### config.mk
export PLATFORM = asap7
export DESIGN_NAME = rom_bist_ctrl
export DESIGN_NICKNAME = d
export VERILOG_FILES = /design/src/rtl/rom_bist_ctrl.sv
export SDC_FILE = /design/constraint.sdc
export NUM_CORES = 1
export LEC_CHECK = 0
export BUFFER_PORTS_ARGS = -buffer_cell BUFx2_ASAP7_75t_R
export CAP_MARGIN = 20
export CORE_ASPECT_RATIO = 0.8
export CORE_MARGIN = 1
export CORE_UTILIZATION = 35
export CORNER = BC
export CTS_BUF_LIST = BUFx2_ASAP7_75t_R BUFx4_ASAP7_75t_R BUFx8_ASAP7_75t_R
export DETAILED_ROUTE_END_ITERATION = 10
export PLACE_DENSITY = 0.52
export SLEW_MARGIN = 20
export SYNTH_ARGS = -nofsm -noshare
export SYNTH_HDL_FRONTEND = slang
export SYNTH_SLANG_ARGS = --single-unit
### constraint.sdc
# times in ps, capacitances in fF
create_clock -name clk -period 260 [get_ports clk]
set_input_delay 65 -clock clk [delete_from_list [all_inputs] [get_ports clk]]
set_output_delay 65 -clock clk [all_outputs]
set_load 2 [all_outputs]
### src/rtl/rom_bist_ctrl.sv
// rom_bist_ctrl -- ROM built-in self-test sweep controller.
//
// Purpose:
//   Reads a contiguous (optionally wrapping) address range out of a
//   synchronous ROM macro and compresses every returned word into a 32-bit
//   MISR signature (CRC-32 polynomial 32'h04C11DB7, seed 32'hFFFFFFFF).
//   At the end of the sweep the signature is compared with an expected
//   value and the result is reported on pass, alongside a one-cycle done.
//
// Ports:
//   clk        rising-edge clock for all logic
//   rst        synchronous, active-high reset
//   start      one-cycle sweep request, honoured only in IDLE
//   addr_lo    first address of the sweep (sampled with start)
//   addr_hi    last address of the sweep, inclusive (sampled with start)
//   exp_sig    expected signature (sampled with start)
//   busy       high while the sweep is issuing or draining reads
//   done       one-cycle pulse when the sweep completes
//   pass       signature matched exp_sig; valid from done to the next start
//   sig        running / final MISR signature
//   rom_cs     ROM chip select
//   rom_addr   ROM address
//   rom_dout   ROM read data, valid READ_LAT edges after cs/addr are sampled
//
// Optional feature (macro ROM_BIST_DUMP_EN):
//   dump_valid / dump_addr / dump_data present every captured word together
//   with its address, one cycle per word, in issue order. Without the macro
//   these ports and their logic are absent.

module rom_bist_ctrl #(
  parameter int DATA_WIDTH = 8,
  parameter int ADDR_WIDTH = 10,
  parameter int READ_LAT   = 1
) (
  input  logic                  clk,
  input  logic                  rst,
  input  logic                  start,
  input  logic [ADDR_WIDTH-1:0] addr_lo,
  input  logic [ADDR_WIDTH-1:0] addr_hi,
  input  logic [31:0]           exp_sig,
  output logic                  busy,
  output logic                  done,
  output logic                  pass,
  output logic [31:0]           sig,
  output logic                  rom_cs,
  output logic [ADDR_WIDTH-1:0] rom_addr,
  input  logic [DATA_WIDTH-1:0] rom_dout
`ifdef ROM_BIST_DUMP_EN
  ,
  output logic                  dump_valid,
  output logic [ADDR_WIDTH-1:0] dump_addr,
  output logic [DATA_WIDTH-1:0] dump_data
`endif
);

  typedef enum logic [1:0] {
    IDLE,
    ISSUE,
    DRAIN,
    DONE
  } state_t;

  state_t                state;
  logic [ADDR_WIDTH-1:0] hi_q;
  logic [31:0]           exp_q;
  logic [1:0]            drain_cnt;
  logic [READ_LAT-1:0]   vld;
  logic                  capture;
  logic [31:0]           sig_nxt;

  // One MISR step: shift with CRC-32 feedback, then fold in the data word.
  function automatic logic [31:0] misr_step(input logic [31:0] s,
                                            input logic [DATA_WIDTH-1:0] d);
    logic [31:0] fb;
    fb = s[31] ? 32'h04C11DB7 : 32'h0000_0000;
    return ({s[30:0], 1'b0} ^ fb) ^ 32'(d);
  endfunction

  // The oldest stage of the valid pipe marks the cycle in which rom_dout
  // belongs to a read we issued; that is the only time data is folded in.
  assign capture = vld[READ_LAT-1];
  assign sig_nxt = capture ? misr_step(sig, rom_dout) : sig;

  // Main sweep FSM. Outputs are registered. The valid pipe keeps shifting
  // in DRAIN so reads still in flight after the last issue are captured.
  // pass is evaluated against sig_nxt so it already includes the final word
  // captured on the same edge that raises done.
  always_ff @(posedge clk) begin
    if (rst) begin
      state     <= IDLE;
      busy      <= 1'b0;
      done      <= 1'b0;
      pass      <= 1'b0;
      rom_cs    <= 1'b0;
      rom_addr  <= '0;
      sig       <= 32'hFFFF_FFFF;
      vld       <= '0;
      drain_cnt <= 2'd0;
      hi_q      <= '0;
      exp_q     <= 32'h0000_0000;
    end else begin
      vld[0] <= rom_cs;
      for (int i = 1; i < READ_LAT; i++) begin
        vld[i] <= vld[i-1];
      end
      sig <= sig_nxt;

      case (state)
        IDLE: begin
          done <= 1'b0;
          if (start) begin
            state    <= ISSUE;
            busy     <= 1'b1;
            rom_cs   <= 1'b1;
            rom_addr <= addr_lo;
            hi_q     <= addr_hi;
            exp_q    <= exp_sig;
            sig      <= 32'hFFFF_FFFF;
            pass     <= 1'b0;
          end
        end
        ISSUE: begin
          // Natural overflow of rom_addr gives the wrap through address 0.
          if (rom_addr == hi_q) begin
            state     <= DRAIN;
            rom_cs    <= 1'b0;
            drain_cnt <= 2'd0;
          end else begin
            rom_addr <= rom_addr + 1'b1;
          end
        end
        DRAIN: begin
          if (drain_cnt == 2'(READ_LAT - 1)) begin
            state <= DONE;
            busy  <= 1'b0;
            done  <= 1'b1;
            pass  <= (sig_nxt == exp_q);
          end else begin
            drain_cnt <= drain_cnt + 2'd1;
          end
        end
        DONE: begin
          done  <= 1'b0;
          state <= IDLE;
        end
        default: state <= IDLE;
      endcase
    end
  end

`ifdef ROM_BIST_DUMP_EN
  logic [ADDR_WIDTH-1:0] apipe [READ_LAT];

  // Address pipe mirrors the valid pipe so each captured word can be
  // reported with the address it was read from.
  always_ff @(posedge clk) begin
    if (rst) begin
      dump_valid <= 1'b0;
      dump_addr  <= '0;
      dump_data  <= '0;
      for (int i = 0; i < READ_LAT; i++) begin
        apipe[i] <= '0;
      end
    end else begin
      apipe[0] <= rom_addr;
      for (int i = 1; i < READ_LAT; i++) begin
        apipe[i] <= apipe[i-1];
      end
      dump_valid <= capture;
      if (capture) begin
        dump_addr <= apipe[READ_LAT-1];
        dump_data <= rom_dout;
      end
    end
  end
`endif

endmodule

==> run metrics <==
mapped cell area between 70 and 80 µm²; Hold Crit Class in2reg; worst endpoint required time 301 ps; via count 5,093; final setup violation count 0; clock power share 0.223; Synth cell types 32; mean number of vias per cell 6.873; clock slew at reported path FFs roughly 20 ps; status finished, final reports clean; Synth warnings 1; Net Sw Power between 300 and 400 µW; Post-CTS Setup Bufs 0; GRT Util Overall 0.07643; initial drt markers 107; worst skew pair latency 49 ps; Routed WL per cell between 2 and 2.5 µm; CP peak stage delay 43 ps; Seq cells post-synth 93; Hold Startpoint addr_hi[2]; first-pass GRT wire length 2514 µm; Final Hold Fails 0; Slew HR 0.7507; mean area per synthesized cell 0.1305 µm²; Routed WL ~1600 µm; core area 197.2 µm²; post-route insts no fill 741; IO buf count 108; worst path bufs/invs 1; CTS tree done; Pint 880.1 µW; CP max stage cell DFFHQNx1; # diodes 0; vias in the first global route 4,938; row cnt 46; Crit path max-delay family simple AND/OR/NAND/NOR gates; RR Startpoint capture; Sw Ratio 0.2972; P per Cell Area 15,260 nW/µm²; Final Net Count just over 700; Hold Buf Count CTS 0; fin util 0.4161; critical path startpoint category register; PostCTS Resize Cnt 0; Area Growth Syn to Fin 15.59%; CP Depth 8; most common cell after layout, fill and taps aside BUFx2; maximum fanout along the worst path 20; Remaining DRCs 0; Fillers 1,016; # clock sinks 93; worst-case clock buffer depth 2; DRT Pass-1 Iters 4; syn nets 607; die width 17.92 µm; Worst Max-Slew Pin Slew 79.78 ps; CP arrival 279 ps; kind of critical path reg2reg; RSZ-0062 raised after global routing no; Max IR drop VDD 3.980 mV; largest net degree at the start of global routing 83; Cell Chain, Critical Path BUFx6f -> AND2x2 -> AO21x1 -> XOR2x2 -> OR4x1 -> OR5x1 -> OR5x1 -> OAI21x1; CP most frequent cell OR5x1; Placer Congestion 0.5924; grt total ovfl 0; Placed Cells 727; layout cell share with drive strength beyond 1 0.4530; asr flop ratio synth 0; Setup TNS 0 ps; MaxCap Viol Count 0; multi-input logic area 38.35 µm²; FMAX 4.196 GHz; cts bufs inserted 9; die area 264.1 µm²; most frequent cells in the layout 111 x BUFx2, 93 x DFFHQNx1, 73 x NAND2x1, 60 x INVx1, 45 x OA211x2; sequential area share after synthesis 0.3820; Leakage 0.05533 µW; final period utilization 0.9166; Logic pwr share 0.272; Worst Hold Path Cells 2; Synth Flop Type DFFHQNx1; hpwl dp 1235 µm; clk_skew 3.252 ps; Slew Limit Fails 0; Worst Hold Endpoint hi_q[2]; Flop pwr share 0.505; H-Tree Depth 3; root buf cell BUFx4; post-route ant nets 0; Hold WS 33.35 ps; Initial Util 0.3600; crit path time final about 240 ps; Sequential cell area 27.12 µm²; Ports 109; FF-to-FF path depth 8; FF-to-FF setup slack 22 ps; endpoint type of the worst setup path register; reg2reg end pass; Die Y 14.74 µm; synthesized instance count 544
[state kept, by name, summed over array words and instances (netlist names)]
register   flops
exp_q         32
sig           32
hi_q          10
rom_addr      10
drain_cnt      2
state          2
busy           1
capture        1
done           1
pass           1
rom_cs         1
[layout make-up]
cell class | count | share of cell area
clock buffer | 12 | 0.01386
clock inverter | 2 | 0.001777
inverter | 60 | 0.03198
multi-input combinational | 357 | 0.4673
sequential | 93 | 0.3305
tap | 92 | 0.03269
timing repair buffer | 125 | 0.1219
[worst reg2reg max path, stage delays in order (launching register included)]
cell,delay [ps]
DFFHQNx1,43
BUFx6f,22
AND2x2,23
AO21x1,20
XOR2x2,20
OR4x1,26
OR5x1,36
OR5x1,30
OAI21x1,10
[cells in the mapped netlist (7+ instances only)]
library cell,count,area (µm²)
XOR2x2,19,3.047
INVx1,60,2.624
NAND2x1,73,6.386
OA211x2,45,5.249
AO21x1,35,3.062
BUFx2,26,1.895
AND2x2,31,2.712
DFFHQNx1,93,27.12
OR3x1,23,2.012
NOR2x1,19,1.662
XNOR2x2,30,4.811
OR5x1,7,0.8165
OA21x2,24,2.449
[metrics by stage]
stage / instance area [µm²] / power, µW / setup slack, ps
2_1_floorplan: 70.99 / 924.5 / 36.55
3_3_place_gp: 80.77 / 992.6 / 20.62
3_5_place_dp: 80.77 / 993.2 / 18.52
4_1_cts: 82.06 / 1258 / 19.93
5_1_grt: 82.06 / 1289 / 11.60
6_report: 82.06 / 1252 / 21.67
[worst max path at each step]
stage / startpoint / to / slack (ps)
after floorplan: capture / pass / 37
after global placement: rom_dout[0] / pass / 21
after detailed placement: capture / pass / 19
after CTS: capture / pass / 20
after global routing: capture / pass / 12
final: capture / pass / 22
[power by group through the flow]
stage | clock [µW] | combinational [µW] | sequential, µW
detailed placement | 0 | 340 | 654
finish | 280 | 340 | 632
global route | 297 | 356 | 635
floorplan | 0 | 276 | 648
CTS | 284 | 341 | 633
global placement | 0 | 339 | 654
[logic make-up (layout without fill, tap and decap cells)]
| group | count (synthesis) | count (layout) | share of synthesized area |
|---|---|---|---|
| DFF | 93 | 93 | 0.3820 |
| and+or+nand+nor | 174 | 174 | 0.2202 |
| xor gates and xnor gates | 50 | 50 | 0.1132 |
| AOI/OAI and AO/OA | 133 | 133 | 0.2066 |
| buffers and inverters | 94 | 199 | 0.07804 |
[metal layers]
layer  vias to the layer above  track usage  wire [µm]
M1                        2021            -          -
M3                         262       0.1388        714
M7                           -            0          0
M4                          73      0.02791        122
M5                           0      0.02675         84
M2                        2737       0.1807        711
M6                           0            0          0
Note: power is estimated with default switching activity, not from simulation.
